## config.mk

```make
export PLATFORM = ihp-sg13g2
export DESIGN_NAME = hazard_unit
export DESIGN_NICKNAME = d
export VERILOG_FILES = /design/src/rtl/hazard_unit.sv
export SDC_FILE = /design/constraint.sdc
export NUM_CORES = 1
export LEC_CHECK = 0
export BUFFER_PORTS_ARGS = -buffer_cell sg13g2_buf_1
export CORE_AREA = 18 18 81 84
export CTS_CLUSTER_SIZE = 7
export DETAILED_ROUTE_END_ITERATION = 8
export DIE_AREA = 0 0 99 102
export PLACE_DENSITY_LB_ADDON = 0.2
export SLEW_MARGIN = 25
export SYNTH_ARGS = -nofsm -noshare
export SYNTH_HDL_FRONTEND = slang
export SYNTH_SLANG_ARGS = --single-unit
```

## constraint.sdc

```tcl
create_clock -name clk -period 1 [get_ports clk]
set_clock_uncertainty 0.05 [all_clocks]
set_input_delay 0.2 -clock clk [delete_from_list [all_inputs] [get_ports clk]]
set_output_delay 0.2 -clock clk [all_outputs]
set_load 0.005 [all_outputs]
```

## src/rtl/hazard_unit.sv

```systemverilog
// hazard_unit: stall, flush and forward control for the five-stage MIPS core.
// Define HAZARD_FWD_EN for forwarding; otherwise it is a full RAW interlock.
module hazard_unit #(
  parameter int unsigned MD_CYCLES = 32
) (
  input  logic       clk,
  input  logic       reset,
  input  logic [4:0] rsD,
  input  logic [4:0] rtD,
  input  logic       branchD,
  input  logic       jumpD,
  input  logic       pcsrcD,
  input  logic [4:0] writeregE,
  input  logic       regwriteE,
  input  logic       memtoregE,
  input  logic       mdstartE,
  output logic       stallF,
  output logic       stallD,
  output logic       flushD,
  output logic       flushE,
  output logic       forwardAD,
  output logic       forwardBD,
  output logic [1:0] forwardAE,
  output logic [1:0] forwardBE,
  output logic       mdbusy
);

  typedef enum logic {
    MD_IDLE,
    MD_BUSY
  } md_state_e;

  localparam logic [5:0] CNT_INIT = 6'(MD_CYCLES - 1);

  md_state_e  state_q, state_d;
  logic [5:0] cnt_q, cnt_d;

  logic [4:0] rsE_q, rtE_q;
  logic [4:0] writeregM_q, writeregW_q;
  logic       regwriteM_q, regwriteW_q;
  logic       memtoregM_q;
  logic       stall;

  function automatic logic hit(
    input logic [4:0] a,
    input logic [4:0] b
  );
    return (a != 5'd0) && (a == b);
  endfunction

  always_ff @(posedge clk or negedge reset) begin
    if (!reset) begin
      rsE_q       <= '0;
      rtE_q       <= '0;
      writeregM_q <= '0;
      writeregW_q <= '0;
      regwriteM_q <= 1'b0;
      regwriteW_q <= 1'b0;
      memtoregM_q <= 1'b0;
    end else begin
      rsE_q       <= stall ? 5'd0 : rsD;
      rtE_q       <= stall ? 5'd0 : rtD;
      writeregM_q <= writeregE;
      writeregW_q <= writeregM_q;
      regwriteM_q <= regwriteE;
      regwriteW_q <= regwriteM_q;
      memtoregM_q <= memtoregE;
    end
  end

  always_ff @(posedge clk or negedge reset) begin
    if (!reset) begin
      state_q <= MD_IDLE;
      cnt_q   <= '0;
    end else begin
      state_q <= state_d;
      cnt_q   <= cnt_d;
    end
  end

  // mdstartE cannot legally arrive while busy, so BUSY ignores it
  always_comb begin
    state_d = state_q;
    cnt_d   = cnt_q;
    unique case (state_q)
      MD_IDLE: begin
        if (mdstartE) begin
          state_d = MD_BUSY;
          cnt_d   = CNT_INIT;
        end
      end
      MD_BUSY: begin
        if (cnt_q != 6'd0) begin
          cnt_d = cnt_q - 6'd1;
        end else begin
          state_d = MD_IDLE;
        end
      end
    endcase
  end

  assign mdbusy = (state_q == MD_BUSY);

`ifdef HAZARD_FWD_EN
  logic lwstall;
  logic branchstall;

  assign lwstall = memtoregE
                 & (hit(rsD, writeregE) | hit(rtD, writeregE));

  assign branchstall = branchD
    & ((regwriteE
        & (hit(rsD, writeregE) | hit(rtD, writeregE)))
     | (memtoregM_q
        & (hit(rsD, writeregM_q) | hit(rtD, writeregM_q))));

  assign stall = lwstall | branchstall | mdbusy;

  assign forwardAD = regwriteM_q & hit(rsD, writeregM_q);
  assign forwardBD = regwriteM_q & hit(rtD, writeregM_q);

  always_comb begin
    forwardAE = 2'b00;
    if (regwriteM_q && hit(rsE_q, writeregM_q)) begin
      forwardAE = 2'b10;
    end else if (regwriteW_q && hit(rsE_q, writeregW_q)) begin
      forwardAE = 2'b01;
    end
  end

  always_comb begin
    forwardBE = 2'b00;
    if (regwriteM_q && hit(rtE_q, writeregM_q)) begin
      forwardBE = 2'b10;
    end else if (regwriteW_q && hit(rtE_q, writeregW_q)) begin
      forwardBE = 2'b01;
    end
  end
`else
  logic raw_e;
  logic raw_m;
  logic unused_fwd;

  // W is written in the first half-cycle, so only E and M interlock
  assign raw_e = regwriteE
               & (hit(rsD, writeregE) | hit(rtD, writeregE));
  assign raw_m = regwriteM_q
               & (hit(rsD, writeregM_q) | hit(rtD, writeregM_q));

  assign stall = raw_e | raw_m | mdbusy;

  assign forwardAD = 1'b0;
  assign forwardBD = 1'b0;
  assign forwardAE = 2'b00;
  assign forwardBE = 2'b00;

  assign unused_fwd = ^{branchD, memtoregE, memtoregM_q,
                        rsE_q, rtE_q, writeregW_q, regwriteW_q};
`endif

  assign stallF = stall;
  assign stallD = stall;
  assign flushE = stall;
  assign flushD = (pcsrcD | jumpD) & ~stall;

endmodule

```

-- Yosys cells after proc, flatten, opt, wreduce, memory -nomap -nowiden
Index checks and enable logic that the tools add are counted.
- word-level logic and storage cells: 35
- bits of input ports: 23
- output and inout bits: 11
- bits in registers: 13
- add/subtract/negate cells: 1
- bitwise logic cells: 10
- eq/ne operators: 6
- multiplexer cells: 6
- reduce and logical (&&, ||, !) cells: 8
- operators by type and width (cell ; count):
    == test 5 bit ; 4
    two-way mux 6 bit ; 2
    case mux 6 bit (2 select lines) ; 1
    nonzero test 5 bit ; 2
    nonzero test 6 bit ; 1
    subtractor 6 x 1 -> 6 bit, second input constant ; 1
    OR 1 bit ; 5
    logical AND 1 bit ; 4
    AND 1 bit ; 3
    two-way mux 1 bit ; 2
    != test 2 x 1 -> 1 bit, second input constant ; 1
    != test 2 bit, second input constant ; 1
    inverter 1 bit ; 2
    case mux 1 bit (2 select lines) ; 1
    AND reduction 2 bit ; 1

-- Logic depth before layout (Yosys ltp)
Gate-level depths: netlist of the first run.
- word-level depth: 8
- mapped depth: 5
- depth with buffers taken out: 5

-- Worst setup path before layout of the first run
OpenSTA, ideal clock, no wires.
- path kind: input to output
- start: input port rsD[3]
- end: output port stallD
- data required time: 0.750 ns
- path buffers: 1
- setup slack: -0.111 ns
- data arrival time: 0.861 ns
- stages: 5
- cell sequence: nor4_1 > a221oi_1 > a221oi_1 > o21ai_1 > buf_1
- longest elaborated chain between the ends: 6
- elaborated cells on any way between the ends: 11
- classes of those cells: eq/ne: 2; bitwise: 6; reduce/logical: 3
- RTL lines (item ; line ; text):
    from (decl) ; 8 ; input logic [4:0] rsD,
    == test 5 bit / nonzero test 5 bit (equally long branches) ; 48 ; return (a != 5'd0) && (a == b);
    logical AND 1 bit ; 48 ;
    OR 1 bit, on equally long branches ; 146, 148 ;
    AND 1 bit, on equally long branches ; 146, 148 ;
    OR 1 bit (*) (2 in series) ; 150 ; assign stall = raw_e | raw_m | mdbusy;
    to (decl) ; 18 ; output logic stallD,
Mark *: on every way between the ends. The rest lies on a longest branch, timed or not.

-- Final worst setup path of the first run
- start: register writeregM_q[3]
- end: output port flushD
- longest elaborated chain between the ends: 8
- elaborated cells on any way between the ends: 10
- classes of those cells: eq/ne: 2; bitwise: 6; reduce/logical: 2
- RTL lines (item ; line ; text):
    from (decl) ; 39 ; logic [4:0] writeregM_q, writeregW_q;
    from (signal assigned) ; 63 ; writeregM_q <= writeregE;
    == test 5 bit ; 48 ;
    logical AND 1 bit ; 48 ;
    OR 1 bit (*) ; 148 ; & (hit(rsD, writeregM_q) | hit(rtD, writeregM_q));
    AND 1 bit (*) ; 148 ;
    OR 1 bit (*) (2 in series) ; 150 ;
    inverter 1 bit (*) ; 164 ; assign flushD = (pcsrcD | jumpD) & ~stall;
    AND 1 bit (*) ; 164 ;
    to (decl) ; 19 ; output logic flushD,
Marks and branches as above.

==> results by group, run 1 <==
GRT
  – Vias in the first global route: between 700 and 800
  – Global-route Metal4 utilization: 0
  – Global-route wire length before repair: between 4000 and 5000 um
  – Largest net degree at the start of global routing: 9
  – Metal2 Resource Use GR: 0.116
  – Most used routing layer: Metal2
  – GRT overflow: 0
  – GR Util Metal3: 0.0635
  – All-layer global routing usage: 0.0436
  – Initial antenna violation count: 0

Clock tree
  – H-tree lvl count: 1
  – Clk Latency, worst-skew pair: between 150 and 200 ps
  – Clock Path Buffers: 2
  – Hold buffer count at cts: 0
  – CTS sink count: 13
  – CTS buffer count: 3
  – Reg clk slew, reported paths: 70 ps
  – TritonCTS clock tree: built
  – Root Buffer: buf_2

Route
  – Metal2 wire length: ~1700 um
  – Initial DRC count: 51
  – Detailed Route WL: 3050 um
  – Pre-Repair DR Iteration Count: 4
  – Metal4 wirelength from detailed routing: 31 um
  – Metal3 WL: 1290 um
  – Remaining DRCs: 0
  – Vias per cell: 5.21
  – Via count: 740
  – Wire per inst: approximately 21 um
  – Antenna-violating nets left: 0

Logic synthesis
  – Number of library cell types mapped by synthesis: 20
  – Post-synth top flop: dfrbpq_1
  – Yosys Warn Count: 1
  – Post-synthesis register bit count: 13
  – Mapped Cells: 91
  – Post-Synthesis Cell Area: 0.00144 mm^2
  – Syn avg cell area: 15.9 um^2
  – Part of the Yosys area used for sequential elements: 0.442

STA
  – Fin crit period: about 1300 ps
  – Final hold vios: 0
  – Fmax: 0.773 GHz
  – Setup violations, final: 4
  – Final worst path period share: 1.29
  – Worst rel slew slack: 0.932
  – Max Slew Vio Count: 0
  – Pins over their fanout limit: 0
  – Least-Margin Pin Slew: ~170 ps
  – RSZ-0062 raised after global routing: yes
  – Worst setup margin: -294 ps
  – Post-route setup TNS: -1120 ps

Hold path
  – Type of the tightest min-delay check: primary input to flip-flop

Power and ir drop
  – Peak VDD IR: 0.00671 V
  – Leak pwr: 139 nW
  – Power per cell area: 848 mW/mm^2

Floorplan
  – Placeable Area: 0.00401 mm^2
  – Starting density of the core: 0.360
  – Num ports: 34
  – Die height: ~100 um
  – Die W: 99 um
  – N_taps: 0
  – Rows: 17
  – Die area: approximately 0.01 mm^2

Worst setup path
  – CP max FO: 4
  – Worst EP required: 750 ps
  – Worst Setup End Kind: primary output
  – Crit path launch type: flip-flop
  – WS Path Type: flip-flop to primary output
  – Crit path DAT: 1040 ps

Placement
  – GP Congestion: 0.475
  – IO Port Bufs: 25
  – Post-detail-place hpwl: ~2600 um

Finish
  – Syn-to-layout area delta: 30.1%
  – Final core utilization: 0.468
  – Ant diodes: 0
  – Share of cells above drive strength 1: 0.113
  – Final nets: 166

Run status
  – Status: finished, violations left
  – Failing checks: negative setup slack

Run
  – Max cap viols: 0
## per-layer routing
layer   part of all wire  vias to the layer above
Metal1                 -                      410
Metal2              0.57                      318
Metal3              0.42                       12
Metal4             0.010                        0
Metal5                 0                        -
## synth_stat cells (2+ instances only)
master / instances / area (um^2)
xor2_1: 17 / 247
dfrbpq_1: 13 / 637
nand2_1: 11 / 79.8
buf_1: 8 / 58.1
inv_1: 6 / 32.7
a221oi_1: 5 / 72.6
nor2_1: 5 / 36.3
nor4_1: 5 / 54.4
o21ai_1: 4 / 36.3
or2_1: 4 / 36.3
nand3_1: 2 / 18.1
nor3_1: 2 / 18.1
or3_1: 2 / 25.4
## worst paths after layout
path	startpoint	to	slack (ps)	cells past startpoint
worst max-delay path	writeregM_q[3]$_DFF_PN0_	flushD	-290	6
max in group asynchronous	reset	regwriteM_q$_DFF_PN0_	420	2
worst max register to register	cnt_q[2]$_DFFE_PN0P_	cnt_q[0]$_DFFE_PN0P_	40	6
worst min-delay path	regwriteE	regwriteM_q$_DFF_PN0_	70	1
worst min register to register	cnt_q[5]$_DFFE_PN0P_	cnt_q[5]$_DFFE_PN0P_	280	2
min in group asynchronous	reset	cnt_q[0]$_DFFE_PN0P_	270	1
## worst max-delay path, stage by stage (launching register included)
cell	delay [ps]
dfrbpq_1	210
or2_1	110
a221oi_1	160
a22oi_1	90
o21ai_1	170
nor2_1	60
buf_1	80
## repair_timing
action / CTS / global route
setup buffers: 0 / 2
endpoints found under the setup margin: 5 / 8
gates resized for setup: 3 / 3
pin swaps: 4 / 5
## cell type report
class	instances	area, um^2
clock buffer	3	27.2
clock inverter	1	5.44
fill	255	2130
inverter	6	32.7
multi-input combinational	63	757
sequential	13	639
tie	6	43.5
timing repair buffer	50	372
## placed cells by master, fill, tap and decap left out
| cell type | netlist | routed |
|---|---|---|
| buf_1 | 8 | 45 |
| xor2_1 | 17 | 17 |
| dfrbpq_1 | 13 | 12 |
| nand2_1 | 11 | 11 |
| buf_2 | 0 | 8 |
| inv_1 | 6 | 7 |
| tielo | 1 | 6 |
| a221oi_1 | 5 | 5 |
| or2_1 | 4 | 4 |
| nor4_2 | 1 | 4 |
| o21ai_1 | 4 | 4 |
| nor2_1 | 5 | 4 |
| nor4_1 | 5 | 2 |
| or3_1 | 2 | 2 |
| nand3_1 | 2 | 2 |
| nor3_1 | 2 | 1 |
| nor3_2 | 0 | 1 |
| a22oi_1 | 1 | 1 |
| nand2b_2 | 0 | 1 |
| nor2_2 | 0 | 1 |
| mux2_1 | 1 | 1 |
| xnor2_1 | 1 | 1 |
| a21oi_1 | 1 | 1 |
| dfrbpq_2 | 0 | 1 |
## through the flow
stage / setup WS [ps] / total power, mW / hold WS (ps) / instances / area [um^2]
2_1_floorplan: -45.5 / 1.21 / 182 / 96 / 1500
3_3_place_gp: -256 / 1.38 / 247 / 136 / 1800
3_5_place_dp: -297 / 1.40 / 250 / 136 / 1800
4_1_cts: -314 / 1.57 / 61.4 / 140 / 1840
5_1_grt: -421 / 1.70 / 56.9 / 142 / 1880
6_report: -294 / 1.59 / 65.0 / 142 / 1880
## state kept, by name, summed over array words and instances, names as in the netlist
| signal | cells |
|---|---|
| cnt_q | 6 |
| writeregM_q | 5 |
| mdbusy | 1 |
| regwriteM_q | 1 |
## cells by family (layout without fill, tap and decap cells)
family | Yosys count | after routing | synth area share
simple gates | 33 | 33 | 0.208
flops | 13 | 13 | 0.442
compound gates | 11 | 11 | 0.0893
mux | 1 | 1 | 0.0126
xor+xnor | 18 | 18 | 0.181
buf+inv | 14 | 60 | 0.0629
other cells | 1 | 6 | 0.00503
## power breakdown
part           switching, mW  internal [mW]
Sequential            0.0483          0.869
Clock                  0.103         0.0633
Combinational          0.255          0.253
Note: power is estimated with default switching activity, not from simulation.
==> run 2, diff against run 1 <==
--- a/config.mk
+++ b/config.mk
@@ -10,7 +10,9 @@
 export CTS_CLUSTER_SIZE = 7
 export DETAILED_ROUTE_END_ITERATION = 8
 export DIE_AREA = 0 0 99 102
+export GPL_TIMING_DRIVEN = 0
 export PLACE_DENSITY_LB_ADDON = 0.2
+export REMOVE_ABC_BUFFERS = 1
 export SLEW_MARGIN = 25
 export SYNTH_ARGS = -nofsm -noshare
 export SYNTH_HDL_FRONTEND = slang
==> run 2 against run 1 <==
The run still ends with negative setup slack unresolved. Count of clock-buffer cells in the layout unchanged. Highest routed layer unchanged. Utilization decreased by 2.5 points. Critical path depth unchanged. Largest power group unchanged. Combinational power decreased by 3%. Global-route usage decreased by 0.17 points.
==> results by group, run 2 (synthesis gave the netlist of run 1 again) <==
Run status
  – Status: finished, violations left
  – Failing checks: negative setup slack

Hold path
  – Hold Startpoint: regwriteE
  – Hold endpoint: regwriteM_q$_DFF_PN0_
  – Type of the tightest min-delay check: primary input to flip-flop
  – Worst hold stages: 1 (unchanged)

Clock tree
  – Clk Latency, worst-skew pair: 170 ps (about the same)
  – Clock Path Buffers: 2 (unchanged)
  – TritonCTS clock tree: built
  – CTS sink count: 13 (unchanged)
  – Reg clk slew, reported paths: 70 ps (about the same)
  – H-tree lvl count: 1 (unchanged)
  – CTS buffer count: 3 (unchanged)
  – Root Buffer: buf_2

Floorplan
  – Die height: 102 um (unchanged)
  – N_taps: 0 (unchanged)
  – Die W: 99 um (unchanged)
  – Placeable Area: 0.00401 mm^2 (unchanged)
  – Starting density of the core: 0.360 (unchanged)
  – Die area: 0.0101 mm^2 (unchanged)
  – Rows: 17 (unchanged)
  – Num ports: 34 (unchanged)

Placement
  – Post-detail-place hpwl: 2450 um (-7.2%)
  – IO Port Bufs: 25 (unchanged)
  – GP Congestion: 0.455 (-4.2%)

STA
  – RSZ-0062 raised after global routing: yes
  – Least-Margin Pin Slew: 249 ps (+77.3 ps)
  – Hold WS: 66.4 ps (+1.32 ps)
  – Worst setup margin: -309 ps (-15.1 ps)
  – Fmax: 0.764 GHz (-1.2%)
  – Final hold vios: 0 (unchanged)
  – Setup violations, final: 7 (+3)
  – Worst rel slew slack: 0.901 (-0.0308)
  – Pins over their fanout limit: 0 (unchanged)
  – Max Slew Vio Count: 0 (unchanged)
  – Fin crit period: 1310 ps (+15.1 ps)
  – Final worst path period share: 1.31 (+0.0151)

Worst setup path
  – Crit path DAT: 1060 ps (+20 ps)
  – Crit path launch type: flip-flop
  – CP max stage cell: dfrbpq_2
  – Top Family by Delay on Critical Path: compound AO/OA/AOI/OAI gates
  – WS Path Type: flip-flop to primary output
  – Worst path max stage delay: 210 ps (about the same)
  – Worst Setup End Kind: primary output
  – Reg2reg path depth: 5 (-1)
  – RR Endpoint: cnt_q[1]$_DFFE_PN0P_
  – CP max FO: 4 (unchanged)
  – CP Cell Sequence: or2_1 -> a221oi_1 -> a22oi_1 -> o21ai_1 -> nor2_1 -> buf_1
  – R2R Setup Slk: -30 ps (-70 ps)
  – WP buf/inv: 1 (unchanged)
  – FF-to-FF Start: cnt_q[1]$_DFFE_PN0P_
  – Worst EP required: 750 ps (about the same)

Finish
  – Most common cell after layout, fill and taps aside: buf_1
  – Final nets: 153 (-7.8%)
  – Filler cells: 262 (+2.7%)
  – Syn-to-layout area delta: 23.0%
  – Commonest non-fill, non-tap cells in the layout: buf_1 (36), xor2_1 (17), nand2_1 (9), dfrbpq_1 (9), inv_1 (7)
  – Max reg flops: 6 (unchanged)
  – Final core utilization: 0.443 (-0.0253)
  – Ant diodes: 0 (unchanged)
  – Largest Register: cnt_q
  – Share of cells above drive strength 1: 0.116 (+0.00360)
  – Leading registers by flop count: cnt_q (6), writeregM_q (5)

GRT
  – Initial antenna violation count: 0 (unchanged)
  – GRT overflow: 0 (unchanged)
  – All-layer global routing usage: 0.0419 (-0.00167)
  – Global-route wire length before repair: 4530 um (-4.9%)
  – Largest net degree at the start of global routing: 9 (unchanged)
  – Vias in the first global route: 705 (-7.5%)

Route
  – Initial DRC count: 70 (+37%)
  – Via count: 675 (-8.8%)
  – Vias per cell: 5.23 (+0.41%)
  – Wire per inst: 23.9 um (+11%)
  – Antenna-violating nets left: 0 (unchanged)
  – Pre-Repair DR Iteration Count: 4 (unchanged)
  – Detailed Route WL: 3090 um (+1.3%)
  – Remaining DRCs: 0 (unchanged)

Power and ir drop
  – Power per cell area: 902 mW/mm^2 (+6.4%)
  – Final Power: 1.60 mW (+0.62%)
  – Peak VDD IR: 0.00550 V (-18%)
  – Leak pwr: 144 nW (+3.4%)

Run
  – Max cap viols: 0 (unchanged)
==> run 2: cell count changes in the layout (fill, tap and decap cells not counted), sizes merged <==
cell,change
buf,-13
==> run 2: worst max path at each step <==
stage	start	to	slack (ps)	cells past startpoint
global route	writeregM_q[0]$_DFF_PN0_	flushD	-470	6
CTS	writeregM_q[0]$_DFF_PN0_	flushD	-350	6
finish	writeregM_q[0]$_DFF_PN0_	flushD	-310	6
detailed placement	rtD[3]	flushD	-370	7
floorplan	rsD[3]	flushD	-140	5
global placement	rtD[3]	flushD	-360	7
==> run 2: power breakdown <==
part	switching, mW	internal (mW)
Combinational	0.250	0.242
Sequential	0.0618	0.880
Clock	0.104	0.0633
==> run 2: cell type report <==
type	instances	area, um^2	share of cell area
inverter	6	32.7	0.0184
tie	6	43.5	0.0245
timing repair buffer	37	270	0.152
clock inverter	1	5.44	0.00307
clock buffer	3	27.2	0.0153
multi-input combinational	63	751	0.423
sequential	13	644	0.363
==> run 2: through the flow <==
stage / setup WS (ps) / instance area, um^2 / cells / TNS (ps)
after floorplan: -140 / 1420 / 88 / -273
after global placement: -359 / 1600 / 113 / -1330
after detailed placement: -373 / 1620 / 115 / -1400
after CTS: -348 / 1690 / 122 / -1370
after global routing: -467 / 1770 / 129 / -2190
final: -309 / 1770 / 129 / -1260
==> run 2: metal layers <==
metal   GRT usage  routed length (um)  vias up
Metal3     0.0543                1190        4
Metal4          0                  10        0
Metal2      0.120                1880      287
Metal5          0                   0        -
Metal1          -                   -      384
==> run 2: what timing repair did <==
| action | in CTS | in global routing |
|---|---|---|
| hold buffers | 0 | 0 |
| setup buffers | 3 | 8 |
| resized for setup | 3 | 8 |
| pin swaps | 5 | 12 |
| endpoints found under the hold margin | 0 | 0 |
| endpoints found under the setup margin | 6 | 8 |
==> run 3, diff against run 2 <==
--- a/config.mk
+++ b/config.mk
@@ -12,6 +12,7 @@
 export DIE_AREA = 0 0 99 102
 export GPL_TIMING_DRIVEN = 0
 export PLACE_DENSITY_LB_ADDON = 0.2
+export RECOVER_POWER = 100
 export REMOVE_ABC_BUFFERS = 1
 export SLEW_MARGIN = 25
 export SYNTH_ARGS = -nofsm -noshare
==> run 3 against run 2 <==
The run still ends with negative setup slack unresolved. Sequential share of layout area increased by 0.074 points. Routed wire length barely moved. Sequential power is essentially flat. First-iteration DRC count shrank 13%. Critical path depth is the same. Utilization decreased by 0.090 points. Die area is the same. Flip-flop and latch count unchanged. Combinational power decreased by 1%. Largest power group unchanged.
==> results by group, run 3 (synthesis gave the netlist of run 1 again) <==
Worst setup path
  – Worst setup startpoint: writeregM_q[0]$_DFF_PN0_
  – Crit path to: flushD
  – R2R Setup Slk: -50 ps (-20 ps)
  – FF-to-FF Start: cnt_q[1]$_DFFE_PN0P_
  – Worst EP required: 750 ps (about the same)
  – Crit path launch type: flip-flop
  – CP max FO: 4 (unchanged)
  – RR Endpoint: cnt_q[4]$_DFFE_PN0P_
  – Worst Setup End Kind: primary output
  – Reg2reg path depth: 6 (+1)
  – Crit path DAT: 1060 ps (about the same)
  – WS Path Type: flip-flop to primary output

STA
  – Pins over their fanout limit: 0 (unchanged)
  – Worst setup margin: -309 ps (+0.335 ps)
  – Fmax: 0.764 GHz (about the same)
  – Post-route setup TNS: -1300 ps (-46.4 ps)
  – Worst rel slew slack: 0.901 (about the same)
  – Fin crit period: 1310 ps (-0.335 ps)
  – Setup violations, final: 8 (+1)
  – Least-Margin Pin Slew: 248 ps (-0.961 ps)
  – Final hold vios: 0 (unchanged)
  – Max Slew Vio Count: 0 (unchanged)
  – RSZ-0062 raised after global routing: yes
  – Final worst path period share: 1.31 (about the same)

Floorplan
  – Num ports: 34 (unchanged)
  – Placeable Area: 0.00401 mm^2 (unchanged)
  – Starting density of the core: 0.360 (unchanged)
  – Die W: 99 um (unchanged)
  – Die area: 0.0101 mm^2 (unchanged)
  – Rows: 17 (unchanged)
  – N_taps: 0 (unchanged)
  – Die height: 102 um (unchanged)

Power and ir drop
  – Peak VDD IR: 0.00550 V (-0.17%)
  – Power per cell area: 901 mW/mm^2 (-0.16%)
  – Leak pwr: 144 nW (about the same)

Finish
  – Commonest non-fill, non-tap cells in the layout: buf_1 (36), xor2_1 (17), nand2_1 (9), dfrbpq_1 (9), inv_1 (7)
  – Ant diodes: 0 (unchanged)
  – Most common cell after layout, fill and taps aside: buf_1
  – Max reg flops: 6 (unchanged)
  – Final core utilization: 0.442 (-0.000905)
  – Share of cells above drive strength 1: 0.109 (-0.00775)
  – Final nets: 153 (unchanged)
  – Syn-to-layout area delta: 22.8%
  – Leading registers by flop count: cnt_q (6), writeregM_q (5)
  – Largest Register: cnt_q

Route
  – Vias per cell: 5.25 (+0.30%)
  – Antenna-violating nets left: 0 (unchanged)
  – Initial DRC count: 61 (-13%)
  – Pre-Repair DR Iteration Count: 4 (unchanged)
  – Remaining DRCs: 0 (unchanged)
  – Wire per inst: 23.9 um (about the same)
  – Via count: 677 (+0.30%)
  – Detailed Route WL: 3080 um (about the same)

Clock tree
  – Reg clk slew, reported paths: 70 ps (about the same)
  – Root Buffer: buf_2
  – Hold buffer count at cts: 0 (unchanged)
  – Clk Latency, worst-skew pair: 170 ps (about the same)
  – CTS sink count: 13 (unchanged)
  – Clock Path Buffers: 2 (unchanged)
  – CTS buffer count: 3 (unchanged)
  – H-tree lvl count: 1 (unchanged)
  – TritonCTS clock tree: built

GRT
  – Initial antenna violation count: 0 (unchanged)
  – Global-route wire length before repair: 4530 um (unchanged)
  – Largest net degree at the start of global routing: 9 (unchanged)
  – GRT overflow: 0 (unchanged)
  – Vias in the first global route: 705 (unchanged)
  – All-layer global routing usage: 0.0419 (unchanged)

Placement
  – Post-detail-place hpwl: 2450 um (unchanged)
  – GP Congestion: 0.455 (unchanged)
  – IO Port Bufs: 25 (unchanged)

Hold path
  – Type of the tightest min-delay check: primary input to flip-flop
  – Worst hold stages: 1 (unchanged)

Run status
  – Status: finished, violations left
  – Failing checks: negative setup slack

Run
  – Max cap viols: 0 (unchanged)
[run 3: per-stage QoR]
step	total power, mW	worst slack [ps]	area [um^2]	cells	hold slack (ps)
after global placement	1.31	-359	1600	113	250
after floorplan	1.19	-140	1420	88	182
after global routing	1.70	-467	1770	129	55.2
final	1.60	-309	1770	129	66.7
after detailed placement	1.33	-373	1620	115	246
after CTS	1.51	-348	1690	122	59.9
[run 3: layout make-up]
cell class	instances	area, um^2
timing repair buffer	37	270
sequential	13	644
multi-input combinational	63	748
fill	263	2240
clock inverter	1	5.44
inverter	6	32.7
clock buffer	3	27.2
tie	6	43.5
[run 3: where the power goes]
group          switching (mW)  internal (mW)
Combinational           0.246          0.240
Clock                   0.103         0.0633
Sequential             0.0614          0.880
Total                   0.411           1.18
[run 3: repair_timing]
action | CTS | global route
pin swaps | 5 | 12
setup endpoints to repair | 6 | 8
gates resized for setup | 3 | 8
setup buffers | 3 | 8
[run 3: routing by layer]
layer / vias up / global-route usage / wire length [um]
Metal4: 0 / 0 / 17
Metal1: 384 / - / -
Metal3: 4 / 0.0543 / 1180
Metal5: - / 0 / 0
Metal2: 289 / 0.120 / 1890
[run 3: worst max-delay path, stage by stage, from the launching register on]
cell and delay, ps:
dfrbpq_2 210, or2_1 100, a221oi_1 160, a22oi_1 110
o21ai_1 160, nor2_1 60, buf_1 80
[run 3: how the worst min path moves through the flow]
stage	end	startpoint
after floorplan	regwriteM_q$_DFF_PN0_	regwriteE
after global placement	regwriteM_q$_DFF_PN0_	regwriteE
after detailed placement	cnt_q[5]$_DFFE_PN0P_	cnt_q[5]$_DFFE_PN0P_
after CTS	regwriteM_q$_DFF_PN0_	regwriteE
after global routing	regwriteM_q$_DFF_PN0_	regwriteE
final	regwriteM_q$_DFF_PN0_	regwriteE
